`src/rtl/sentinel_entropy_health_monitor.sv`:
```
// sentinel_entropy_health_monitor
//   Root-of-trust gate between the ring-oscillator entropy harvester and the
//   QRNG conditioner. Each captured raw word is scanned one bit per cycle,
//   MSB first. Two continuous health tests run during the scan:
//     - Repetition Count Test (RCT): run of identical consecutive bits.
//     - Adaptive Proportion Test (APT): within each word-aligned window,
//       count of bits equal to the window's first bit.
//   A word that survives the whole scan is offered on a valid/ready
//   handshake. A failing word is dropped and pulses health_fail. Enough
//   consecutive failures latch a sticky alarm that only clear_alarm releases.
//
// Ports
//   clk, rst_n      clock, asynchronous active-low reset
//   raw_entropy     raw word from harvester
//   raw_valid       harvester word available (level)
//   seed_out        last health-tested word (held after transfer)
//   seed_valid      seed_out offered to consumer
//   seed_ready      consumer accepts seed_out
//   clear_alarm     pulse, leaves ALARM (ignored elsewhere)
//   health_fail     one-cycle pulse per failed word
//   alarm           sticky health alarm
//   fail_count      total failed words, saturating
//   busy            not in IDLE
module sentinel_entropy_health_monitor #(
  parameter int SEED_WIDTH      = 256,
  parameter int RCT_CUTOFF      = 32,
  parameter int APT_WINDOW      = 64,
  parameter int APT_CUTOFF      = 50,
  parameter int ALARM_THRESHOLD = 3
) (
  input  logic                  clk,
  input  logic                  rst_n,
  input  logic [SEED_WIDTH-1:0] raw_entropy,
  input  logic                  raw_valid,
  output logic [SEED_WIDTH-1:0] seed_out,
  output logic                  seed_valid,
  input  logic                  seed_ready,
  input  logic                  clear_alarm,
  output logic                  health_fail,
  output logic                  alarm,
  output logic [15:0]           fail_count,
  output logic                  busy
);

  localparam int CW = $clog2(SEED_WIDTH + 1);
  localparam int RW = $clog2(RCT_CUTOFF + 1);
  localparam int AW = $clog2(APT_CUTOFF + 1);
  localparam int WW = $clog2(APT_WINDOW);
  localparam int FW = $clog2(ALARM_THRESHOLD + 1);

  typedef enum logic [1:0] {IDLE, SCAN, OFFER, ALARM} state_e;

  state_e                state_q, state_d;
  logic [SEED_WIDTH-1:0] work_q, work_d;
  logic [SEED_WIDTH-1:0] seed_q, seed_d;
  logic                  seed_valid_q, seed_valid_d;
  logic                  health_fail_q, health_fail_d;
  logic                  alarm_q, alarm_d;
  logic [15:0]           fail_count_q, fail_count_d;
  logic [FW-1:0]         consec_q, consec_d;
  logic [CW-1:0]         bitcnt_q, bitcnt_d;
  logic [WW-1:0]         win_q, win_d;
  logic [RW-1:0]         run_q, run_d;
  logic                  prev_q, prev_d;
  logic                  apt_ref_q, apt_ref_d;
  logic [AW-1:0]         apt_cnt_q, apt_cnt_d;

  logic          cur_bit;
  logic          test_fail;
  logic [FW-1:0] consec_inc;

  // The work register rotates left once per scanned bit, so the bit under
  // test is always the MSB and after a full scan it holds the original word.
  assign cur_bit = work_q[SEED_WIDTH-1];

  // Test counters are registered; the verdict on bit k is taken on the edge
  // after bit k was accumulated, which also aborts the scan at that bit.
  assign test_fail = (run_q == RW'(RCT_CUTOFF)) || (apt_cnt_q == AW'(APT_CUTOFF));

  assign consec_inc = (consec_q == FW'(ALARM_THRESHOLD)) ? consec_q : consec_q + 1'b1;

  always_comb begin
    state_d       = state_q;
    work_d        = work_q;
    seed_d        = seed_q;
    seed_valid_d  = seed_valid_q;
    health_fail_d = 1'b0;
    alarm_d       = alarm_q;
    fail_count_d  = fail_count_q;
    consec_d      = consec_q;
    bitcnt_d      = bitcnt_q;
    win_d         = win_q;
    run_d         = run_q;
    prev_d        = prev_q;
    apt_ref_d     = apt_ref_q;
    apt_cnt_d     = apt_cnt_q;

    unique case (state_q)
      IDLE: begin
        if (raw_valid) begin
          work_d    = raw_entropy;
          bitcnt_d  = '0;
          win_d     = '0;
          run_d     = '0;
          apt_cnt_d = '0;
          state_d   = SCAN;
        end
      end

      SCAN: begin
        if (test_fail) begin
          health_fail_d = 1'b1;
          fail_count_d  = (fail_count_q == 16'hFFFF) ? fail_count_q : fail_count_q + 16'd1;
          consec_d      = consec_inc;
          if (consec_inc >= FW'(ALARM_THRESHOLD)) begin
            alarm_d = 1'b1;
            state_d = ALARM;
          end else begin
            state_d = IDLE;
          end
        end else if (bitcnt_q == CW'(SEED_WIDTH)) begin
          seed_d       = work_q;
          seed_valid_d = 1'b1;
          consec_d     = '0;
          state_d      = OFFER;
        end else begin
          work_d   = {work_q[SEED_WIDTH-2:0], work_q[SEED_WIDTH-1]};
          bitcnt_d = bitcnt_q + 1'b1;
          prev_d   = cur_bit;
          // Runs restart at the first bit of every word.
          run_d    = ((bitcnt_q == '0) || (cur_bit != prev_q)) ? RW'(1) : run_q + 1'b1;
          win_d    = (win_q == WW'(APT_WINDOW - 1)) ? '0 : win_q + 1'b1;
          if (win_q == '0) begin
            apt_ref_d = cur_bit;
            apt_cnt_d = AW'(1);
          end else if (cur_bit == apt_ref_q) begin
            apt_cnt_d = apt_cnt_q + 1'b1;
          end
        end
      end

      OFFER: begin
        if (seed_ready) begin
          seed_valid_d = 1'b0;
          state_d      = IDLE;
        end
      end

      ALARM: begin
        if (clear_alarm) begin
          alarm_d  = 1'b0;
          consec_d = '0;
          state_d  = IDLE;
        end
      end

      default: state_d = IDLE;
    endcase
  end

  always_ff @(posedge clk or negedge rst_n) begin
    if (!rst_n) begin
      state_q       <= IDLE;
      work_q        <= '0;
      seed_q        <= '0;
      seed_valid_q  <= 1'b0;
      health_fail_q <= 1'b0;
      alarm_q       <= 1'b0;
      fail_count_q  <= '0;
      consec_q      <= '0;
      bitcnt_q      <= '0;
      win_q         <= '0;
      run_q         <= '0;
      prev_q        <= 1'b0;
      apt_ref_q     <= 1'b0;
      apt_cnt_q     <= '0;
    end else begin
      state_q       <= state_d;
      work_q        <= work_d;
      seed_q        <= seed_d;
      seed_valid_q  <= seed_valid_d;
      health_fail_q <= health_fail_d;
      alarm_q       <= alarm_d;
      fail_count_q  <= fail_count_d;
      consec_q      <= consec_d;
      bitcnt_q      <= bitcnt_d;
      win_q         <= win_d;
      run_q         <= run_d;
      prev_q        <= prev_d;
      apt_ref_q     <= apt_ref_d;
      apt_cnt_q     <= apt_cnt_d;
    end
  end

  assign seed_out    = seed_q;
  assign seed_valid  = seed_valid_q;
  assign health_fail = health_fail_q;
  assign alarm       = alarm_q;
  assign fail_count  = fail_count_q;
  assign busy        = (state_q != IDLE);

endmodule
```
`config.mk`:
```
export PLATFORM = ihp-sg13g2
export DESIGN_NAME = sentinel_entropy_health_monitor
export DESIGN_NICKNAME = d
export VERILOG_FILES = /design/src/rtl/sentinel_entropy_health_monitor.sv
export SDC_FILE = /design/constraint.sdc
export NUM_CORES = 1
export LEC_CHECK = 0
export ABC_AREA = 0
export BUFFER_PORTS_ARGS = -buffer_cell sg13g2_buf_2
export CAP_MARGIN = 30
export CORE_MARGIN = 24
export CORE_UTILIZATION = 53
export DETAILED_ROUTE_END_ITERATION = 7
export PLACE_DENSITY_LB_ADDON = 0.15
export SKIP_CTS_REPAIR_TIMING = 1
export SYNTH_ARGS = -nofsm -noshare
export SYNTH_HDL_FRONTEND = slang
export SYNTH_SLANG_ARGS = --single-unit
```
`constraint.sdc`:
```
create_clock -name clk -period 3.3 [get_ports clk]
set_clock_uncertainty 0.15 [all_clocks]
set_input_delay 0.66 -clock clk [delete_from_list [all_inputs] [get_ports clk]]
set_output_delay 0.66 -clock clk [all_outputs]
set_load 0.005 [all_outputs]
```
==> results of run 1 <==
==> sequential cells by signal, summed over array words and instances (netlist names), 6 cells and up <==
register	cells
seed_out	256
fail_count	16
run_q	6
bitcnt_q	9
apt_cnt_q	6
work_q	256
win_q	6
==> metrics by stage <==
stage	hold slack [ns]	area [sq um]	worst slack, ns
4_1_cts	0.1518	55230	0.8092
6_report	0.1528	55230	0.8157
2_1_floorplan	0.1192	47090	1.691
5_1_grt	0.1704	55230	0.5705
3_3_place_gp	0.1330	50820	0.8882
3_5_place_dp	0.1384	50820	0.8058
==> cells by family (layout without fill, tap and decap cells) <==
logic type | count (synthesis) | count (layout)
muxes | 782 | 782
xor gates and xnor gates | 16 | 16
and+or+nand+nor | 150 | 150
DFF | 564 | 564
AOI/OAI and AO/OA | 47 | 47
buffers and inverters | 159 | 900
==> per-layer routing <==
| layer | track usage | vias up |
|---|---|---|
| Metal1 | - | 8095 |
| Metal2 | 0.2555 | 7600 |
| Metal3 | 0.1701 | 227 |
| Metal4 | 0.0008047 | 0 |
| Metal5 | 0 | - |
==> worst max-delay path by stage <==
stage             endpoint  slack [ns]  cells after the start
6_report        work_q[61]        0.82                      8
5_1_grt         work_q[61]        0.57                      8
4_1_cts         work_q[60]        0.81                      8
3_5_place_dp    work_q[61]        0.81                      8
3_3_place_gp    work_q[62]        0.89                      8
2_1_floorplan  work_q[255]        1.69                      7
==> final cells by class <==
type,instances,area [sq um],share of cell area
inverter,21,114.3,0.002070
clock inverter,1,10.89,0.0001971
sequential,564,27630,0.5002
clock buffer,97,4400,0.07966
timing repair buffer,781,6686,0.1211
multi-input combinational,995,16390,0.2968
==> Yosys cell counts <==
library cell,number
sg13g2_a21o_1,6
sg13g2_a21oi_1,7
sg13g2_a21oi_2,1
sg13g2_a221oi_1,3
sg13g2_a22oi_1,12
sg13g2_and2_1,15
sg13g2_and3_2,2
sg13g2_and4_1,7
sg13g2_buf_1,46
sg13g2_buf_16,38
sg13g2_buf_2,15
sg13g2_buf_4,17
sg13g2_buf_8,22
sg13g2_dfrbpq_1,564
sg13g2_inv_1,21
sg13g2_mux2_1,782
sg13g2_nand2_1,24
sg13g2_nand2_2,1
sg13g2_nand2b_1,5
sg13g2_nand3_1,26
sg13g2_nand3b_1,3
sg13g2_nand4_1,20
sg13g2_nor2_1,18
sg13g2_nor2b_1,4
sg13g2_nor3_1,3
sg13g2_nor4_1,1
sg13g2_nor4_2,3
sg13g2_o21ai_1,18
sg13g2_or2_1,5
sg13g2_or3_1,6
sg13g2_or4_1,7
sg13g2_xnor2_1,14
sg13g2_xor2_1,2
==> power by group through the flow <==
stage | Sequential, mW | Clock [mW] | Combinational [mW]
2_1_floorplan | 14.5 | 0 | 4.58
3_3_place_gp | 15.1 | 0 | 5.90
3_5_place_dp | 15.2 | 0 | 5.99
4_1_cts | 15.1 | 6.40 | 6.03
5_1_grt | 15.4 | 6.63 | 6.47
6_report | 15.1 | 6.35 | 5.98
==> impl_metrics.tcl, run 1 <==
set metrics [dict create \
    antenna_diode_count 0 \
    syn-num-nets 1979 \
    mostFrequentLayoutCell "sg13g2_mux2_1" \
    outcome "finished with violations" \
    tap_cells 0 \
    p_sw_mw 5.720 \
    synth_top_area_cells "sg13g2_dfrbpq_1 (59%), sg13g2_mux2_1 (30%), sg13g2_buf_16 (3.7%)" \
    count_of_placed_standard_cells_in_the_final_layout_fillers_left_out 2459 \
    synthMuxAreaShare 0.3013 \
    chipWidth_um 346.1 \
    setup_viol_count_final 0 \
    first_pass_iteration_count_of_the_detailed_router 6 \
    routed-via-count 15922 \
    worst_ir_drop_vdd_uv 6795 \
    synth-seq-area-share 0.5867 \
    post_synth_and_or_nand_nor_area_fraction 0.03140 \
    leftover_overflow_at_the_end_of_global_routing 0 \
    worst_path_dominant_cell_family "simple AND/OR/NAND/NOR gates" \
    crit_slowest_cell "sg13g2_nand4_1" \
    cts_buffers 88 \
    place.detailed.hpwl_um 78990 \
    place_inst 2361 \
    port_buffers 536 \
    grt_pass1_vias 17496 \
    ratio_of_total_power_to_cell_area_nw_per_um2 496.6 \
    finish.net_count 2712 \
    design_power_total_mw 27.43 \
    period_needed_ns 2.484 \
    postSynthCellCount 1718 \
    worstSetupEndpointType "flip-flop" \
    drc_errors 0 \
    critical-path-top-cell-by-count "sg13g2_buf_1" \
    drt_first_iter_violations 863 \
    hold_end "fail_count[11]" \
    cp_max_fo 8 \
    synth_comb_area_leader "multiplexers" \
    finish.utilization 0.6285 \
    cell_by_cell_trace_of_the_critical_path "buf_1 -> nor2b_1 -> nand4_1 -> nand2_2 -> buf_2 -> buf_1 -> buf_1 -> mux2_1" \
    grt_setup_unrepaired "no" \
    violated_checks "max-fanout violations" \
    rows 78 \
    fraction_of_layout_cells_with_a_size_suffix_above_1 0.2651 \
    worst-path-buf-inv 4 \
    min_path_type "reg2reg" \
    critical_path_startpoint "state_q[0]" \
    placeableCoreArea_sq_um 87890 \
    timing.critical_path.required_ns 3.37 \
    top_layer "Metal4" \
    routed_wire_length_per_instance_um 40.09 \
    drv.max_cap_violation_count 0 \
    largest_net_degree_at_the_start_of_global_routing 17 \
    final_hold_viol_count 0 \
    place_congestion 0.5950 \
    clkTransAtPathRegs_ns 0.02 \
    fillerInstances 3956 \
    antenna_violations_before_repair 0 \
    grt_usage 0.1045 \
    synth_top_area_share 0.5867 \
    chipHeight_um 346.1 \
    worstPathArrival_ns 2.55 \
    hold_start "fail_count[11]" \
    fmax_ghz 0.4025 \
    timing.hold.worst_path_depth 1 \
    critical_path_class "reg2reg" \
    tritoncts "built" \
    number_of_top_level_pins 537 \
    cts_max_path_buffers 3 \
    maxSlewHeadroom 0.8098 \
    comb_power_share 0.218 \
    worst-slew-pin-transition_ns 0.4768 \
    power_switching_share 0.2086 \
    wirelength_um 98570 \
    final_cell_mix "sg13g2_mux2_1 (782), sg13g2_dfrbpq_1 (564), sg13g2_buf_2 (544), sg13g2_buf_1 (234), sg13g2_buf_16 (97)" \
    pins_over_their_fanout_limit 1 \
    synth_area_per_cell_sq_um 27.41 \
    ff2ff_setup_slack_ns 0.82 \
    worst_skew_pair.late_latency_ns 0.34 \
    worst-r2r-cell-count 8 \
    power.leakage_nw 2523 \
    worstReg2RegEnd "work_q[61]" \
    grt_first_pass_wirelength_um 142500 \
    start_util 0.5359 \
    detailroute.wirelength.metal4_um 1656 \
    drv_slew 0 \
    r2r-start "state_q[0]" \
    number_of_register_bits_inferred_by_synthesis 564 \
    worst_path_largest_cell_delay_ns 0.45 \
    cts_htree_levels 4 \
    setup_total_negative_slack_ns 0 \
    ys_warn_count 1 \
    fin_crit_sh 0.7528 \
    synth_compound_area_frac 0.01043 \
    p_seq_frac 0.550 \
    die-area_sq_um 119800 \
    synth_area_sq_um 47090 \
    cts_root_buffer "sg13g2_buf_16" \
    metal3WireLength_um 44920 \
    viasPerCell 6.475 \
    clock_power_share 0.231 \
    synth_cell_types 33 \
    power.internal_mw 21.70 \
    layout-area-overhead-vs-synth_pct 17.28 \
    post_synth_xor_area_fraction 0.004931 \
    timing.critical_path.from_type "flip-flop" \
    clock_sink_count 564 \
    antenna_violating_nets_post_route 0 \
    route.layer.metal2.wl_um 51990 \
    post-synth-top-area-cell "sg13g2_dfrbpq_1" \
]
No activity file was read; power rests on OpenSTA's default activity.
==> run 2: changes to the inputs <==
==> constraint.sdc (replaced) <==
create_clock -name clk -period 2.47 [get_ports clk]
set_clock_uncertainty 0.15 [all_clocks]
set_input_delay 0.494 -clock clk [delete_from_list [all_inputs] [get_ports clk]]
set_output_delay 0.494 -clock clk [all_outputs]
set_load 0.005 [all_outputs]
==> run 2 against run 1 <==
Effect of this change:
- the flow still finishes with violations (max-fanout violations)
- fmax is 13% higher
- hold slack got worse by 0.014 ns
- flip-flop and latch count did not move
- final cell count increased by 1.6%
- final area increased by 1.1%
- utilization increased by 0.69 points
- clock power rose by 33%
- critical path type unchanged
- largest power group unchanged
==> impl_metrics.tcl, run 2 (synthesis gave the netlist of run 1 again) <==
set metrics [dict create \
    timing.hold.worst_path_depth 1 \
    globalRoutemetal2Util 0.2564 \
    r2r-start "state_q[1]" \
    place.detailed.hpwl_um 80180 \
    place_inst 2401 \
    critical_path_startpoint "state_q[1]" \
    worst-slew-pin-transition_ns 0.5632 \
    ratio_of_total_power_to_cell_area_nw_per_um2 659.3 \
    grt_usage 0.1053 \
    first_pass_iteration_count_of_the_detailed_router 5 \
    violated_checks "max-fanout violations" \
    drt_first_iter_violations 813 \
    grt_pass1_vias 17929 \
    largest_net_degree_at_the_start_of_global_routing 17 \
    antenna_violations_before_repair 0 \
    chipWidth_um 346.1 \
    clkTransAtPathRegs_ns 0.02 \
    power.leakage_nw 2513 \
    fin_crit_sh 0.8882 \
    maxSlewHeadroom 0.7754 \
    timing.critical_path.required_ns 2.52 \
    setup_viol_count_final 0 \
    count_of_placed_standard_cells_in_the_final_layout_fillers_left_out 2499 \
    drv.max_cap_violation_count 0 \
    fraction_of_layout_cells_with_a_size_suffix_above_1 0.2797 \
    antenna_diode_count 0 \
    final_hold_viol_count 0 \
    routed-via-count 16060 \
    start_util 0.5359 \
    post-route-worst-setup-slack_ns 0.2761 \
    drv_slew 0 \
    cts_root_buffer "sg13g2_buf_16" \
    worst_skew_pair.late_latency_ns 0.33 \
    chipHeight_um 346.1 \
    number_of_top_level_pins 537 \
    grt_setup_unrepaired "no" \
    place_congestion 0.6001 \
    cts_buffers 88 \
    viasPerCell 6.427 \
    pins_over_their_fanout_limit 1 \
    leftover_overflow_at_the_end_of_global_routing 0 \
    drc_errors 0 \
    hold_start "fail_count[7]" \
    tritoncts "built" \
    rows 78 \
    min_path_type "reg2reg" \
    die-area_sq_um 119800 \
    placeableCoreArea_sq_um 87890 \
    cts_htree_levels 4 \
    period_needed_ns 2.194 \
    layout-area-overhead-vs-synth_pct 18.56 \
    wirelength_um 99310 \
    design_power_total_mw 36.81 \
    worstPathArrival_ns 2.25 \
    antenna_violating_nets_post_route 0 \
    port_buffers 536 \
    worstSetupEndpointType "flip-flop" \
    worst_ir_drop_vdd_uv 8206 \
    setup_total_negative_slack_ns 0 \
    grtUsagemetal4 0 \
    clock_sink_count 564 \
    tap_cells 0 \
    fillerInstances 3864 \
    fmax_ghz 0.4558 \
    final.hold.worst_slack_ns 0.1386 \
    grt_first_pass_wirelength_um 145000 \
    timing.critical_path.from_type "flip-flop" \
    cts_max_path_buffers 3 \
    cp_max_fo 8 \
    final_cell_mix "sg13g2_mux2_1 (782), sg13g2_buf_2 (571), sg13g2_dfrbpq_1 (564), sg13g2_buf_1 (227), sg13g2_buf_16 (97)" \
    outcome "finished with violations" \
    routed_wire_length_per_instance_um 39.74 \
    finish.net_count 2752 \
    worst-r2r-cell-count 8 \
    mostFrequentLayoutCell "sg13g2_mux2_1" \
    dpl_worst_slack_ns 0.2212 \
    critical_path_class "reg2reg" \
    gr-max-usage-layer "Metal2" \
    metal3_demand_to_capacity_share_in_global_routing 0.1727 \
]
==> run 2: changes by cell type in the layout (fill, tap and decap cells not counted), sizes merged <==
cell and change:
buf +40
==> run 2: through the flow <==
step	instance area, sq um	utilization
floorplan	47090	-
global placement	51410	0.5850
detailed placement	51420	0.5851
CTS	55830	0.6353
global route	55830	0.6353
finish	55830	0.6353
==> run 2: worst max-delay path: stages (launching register included) <==
cell	delay (ns)
sg13g2_dfrbpq_1	0.24
sg13g2_buf_1	0.17
sg13g2_nand2b_1	0.23
sg13g2_buf_8	0.14
sg13g2_buf_1	0.27
sg13g2_buf_1	0.27
sg13g2_buf_1	0.26
sg13g2_mux2_1	0.22
sg13g2_mux2_1	0.11
==> run 2: where the power goes <==
part | switching (mW) | internal, mW
combinational | 2.88 | 5.33
sequential | 2.05 | 18.1
clock | 2.74 | 5.70
==> run 2: final timing paths <==
check | endpoint | slack [ns]
worst max register to register | work_q[8] | 0.28
worst min register to register | fail_count[7] | 0.14
max in group asynchronous | seed_out[135] | 1.10
worst max-delay path | work_q[8] | 0.28
min in group asynchronous | seed_out[75] | 0.50
worst min-delay path | fail_count[7] | 0.14
==> run 2: area by class of cell <==
| cell class | count | area, sq um | area share |
|---|---|---|---|
| multi-input combinational | 995 | 16390 | 0.2936 |
| clock buffer | 97 | 4400 | 0.07880 |
| inverter | 21 | 114.3 | 0.002047 |
| sequential | 564 | 27630 | 0.4948 |
| timing repair buffer | 821 | 7288 | 0.1305 |
| clock inverter | 1 | 10.89 | 0.0001950 |
==> run 2: routing by layer <==
layer	routed length [um]	share of wire
Metal2	52870	0.53
Metal3	45320	0.46
Metal4	1116	0.011
Metal5	0	0
==> run 3: changes to the inputs <==
--- a/config.mk
+++ b/config.mk
@@ -6,7 +6,7 @@
 export NUM_CORES = 1
 export LEC_CHECK = 0
 export ABC_AREA = 0
-export BUFFER_PORTS_ARGS = -buffer_cell sg13g2_buf_2
+export BUFFER_PORTS_ARGS = -buffer_cell sg13g2_buf_4
 export CAP_MARGIN = 30
 export CORE_MARGIN = 24
 export CORE_UTILIZATION = 53
==> constraint.sdc (replaced) <==
create_clock -name clk -period 2.47 [get_ports clk]
set_clock_uncertainty 0.15 [all_clocks]
set_input_delay 0.494 -clock clk [delete_from_list [all_inputs] [get_ports clk]]
set_output_delay 0.494 -clock clk [all_outputs]
set_load 0.05 [all_outputs]
==> run 3 against run 2 <==
Effect of this change:
- the run still ends with max-fanout violations unresolved
- worst setup slack improved by 0.14 ns
- sequential power about the same
- flip-flop and latch count is the same
- fmax is 7.0% higher
- combinational power is 44% higher
- highest routed layer unchanged
==> impl_metrics.tcl, run 3 (synthesis gave the netlist of run 1 again) <==
set metrics [dict create \
    outcome "finished with violations" \
    violated_checks "max-fanout violations" \
    start_util 0.5359 \
    chipWidth_um 346.1 \
    crit_slowest_cell "sg13g2_or3_1" \
    cp_max_fo 8 \
    cts_max_path_buffers 3 \
    tritoncts "built" \
    cts_htree_levels 4 \
    worst_path_largest_cell_delay_ns 0.28 \
    final_cell_mix "sg13g2_mux2_1 (782), sg13g2_dfrbpq_1 (564), sg13g2_buf_4 (539), sg13g2_buf_1 (224), sg13g2_buf_16 (97)" \
    routed_wire_length_per_instance_um 39.87 \
    drt_first_iter_violations 769 \
    critical_path_class "reg2reg" \
    antenna_diode_count 0 \
    viasPerCell 6.357 \
    grt_first_pass_wirelength_um 144400 \
    worst_skew_pair.late_latency_ns 0.33 \
    worstPathArrival_ns 2.11 \
    place_inst 2392 \
    antenna_violations_before_repair 0 \
    worstSetupEndpointType "flip-flop" \
    drc_errors 0 \
    period_needed_ns 2.051 \
    gr-max-usage-layer "Metal2" \
    chipHeight_um 346.1 \
    fraction_of_layout_cells_with_a_size_suffix_above_1 0.2783 \
    first_pass_iteration_count_of_the_detailed_router 4 \
    leftover_overflow_at_the_end_of_global_routing 0 \
    drv_slew 0 \
    cts_root_buffer "sg13g2_buf_16" \
    setup_viol_count_final 0 \
    pins_over_their_fanout_limit 1 \
    die-area_sq_um 119800 \
    setup_total_negative_slack_ns 0 \
    grt_setup_unrepaired "no" \
    number_of_top_level_pins 537 \
    min_path_type "reg2reg" \
    maxSlewHeadroom 0.7734 \
    globalRoutemetal2Util 0.2597 \
    fin_crit_sh 0.8305 \
    worst-path-buf-inv 4 \
    largest_net_degree_at_the_start_of_global_routing 17 \
    rows 78 \
    finish.net_count 2743 \
    worst_path_dominant_cell_family "buffers and inverters" \
    place.detailed.hpwl_um 80570 \
    cell_by_cell_trace_of_the_critical_path "nor2b_1 -> nand4_1 -> buf_1 -> nand2_1 -> or3_1 -> buf_4 -> buf_2 -> buf_2 -> mux2_1" \
    layout-area-overhead-vs-synth_pct 24.43 \
    clock_sink_count 564 \
    wirelength_um 99270 \
    drv.max_cap_violation_count 0 \
    antenna_violating_nets_post_route 0 \
    worst_ir_drop_vdd_uv 10260 \
    ratio_of_total_power_to_cell_area_nw_per_um2 689.5 \
    routed-via-count 15829 \
    critical-path-top-cell-by-count "sg13g2_buf_2" \
    metal3_demand_to_capacity_share_in_global_routing 0.1683 \
    port_buffers 536 \
    timing.critical_path.required_ns 2.52 \
    placeableCoreArea_sq_um 87890 \
    grt_usage 0.1053 \
    power.leakage_nw 2410 \
    grt_pass1_vias 17690 \
    clkTransAtPathRegs_ns 0.03 \
    mostFrequentLayoutCell "sg13g2_mux2_1" \
    grtUsagemetal4 0.002204 \
    place_congestion 0.5961 \
    tap_cells 0 \
    worst-slew-pin-transition_ns 0.5683 \
    cts_buffers 88 \
    final_hold_viol_count 0 \
    fmax_ghz 0.4875 \
    timing.critical_path.from_type "flip-flop" \
    count_of_placed_standard_cells_in_the_final_layout_fillers_left_out 2490 \
]
[run 3: worst reg2reg max path, stage by stage (launching register included)]
cell	delay [ns]
sg13g2_dfrbpq_1	0.23
sg13g2_nor2b_1	0.14
sg13g2_nand4_1	0.13
sg13g2_buf_1	0.16
sg13g2_nand2_1	0.09
sg13g2_or3_1	0.28
sg13g2_buf_4	0.21
sg13g2_buf_2	0.15
sg13g2_buf_2	0.18
sg13g2_mux2_1	0.20
[run 3: metal layers]
metal | vias to the layer above | routed length [um]
Metal1 | 8166 | -
Metal2 | 7452 | 53360
Metal3 | 211 | 44060
Metal4 | 0 | 1854
Metal5 | - | 0
[run 3: layout make-up]
type / count / area [sq um]
fillers: 3701 / 29290
clock inverters: 1 / 10.89
flip-flops and latches: 564 / 27630
repair buffers: 812 / 10050
inverters: 21 / 114.3
multi-input cells: 995 / 16390
clock buffers: 97 / 4400
[run 3: final timing paths]
kind / start / endpoint / slack, ns / depth (start not counted)
worst max-delay path: apt_cnt_q[1] / seed_out[92] / 0.42 / 9
worst min-delay path: fail_count[5] / fail_count[5] / 0.14 / 1
worst max register to register: apt_cnt_q[1] / seed_out[92] / 0.42 / 9
worst min register to register: fail_count[5] / fail_count[5] / 0.14 / 1
max in group asynchronous: rst_n / work_q[240] / 1.19 / 4
min in group asynchronous: rst_n / seed_out[190] / 0.42 / 2
[run 3: per-stage QoR]
stage               hold slack, ns    util  instance area, sq um  total power [mW]  setup WS, ns
floorplan                   0.1355       -                 47090             28.19        0.8919
global placement            0.1335  0.6166                 54190             31.86        0.3706
detailed placement          0.1381  0.6166                 54190             32.07        0.4138
CTS                         0.1448  0.6668                 58600             40.60        0.3935
global route                0.1600  0.6668                 58600             41.83        0.2686
finish                      0.1417  0.6668                 58600             40.40        0.4187
[run 3: report_power, final]
| part | switching [mW] | total (mW) | internal [mW] |
|---|---|---|---|
| clock network | 2.76 | 8.46 | 5.70 |
| registers | 2.07 | 20.2 | 18.1 |
| logic | 5.63 | 11.8 | 6.13 |
| total | 10.5 | 40.4 | 29.9 |
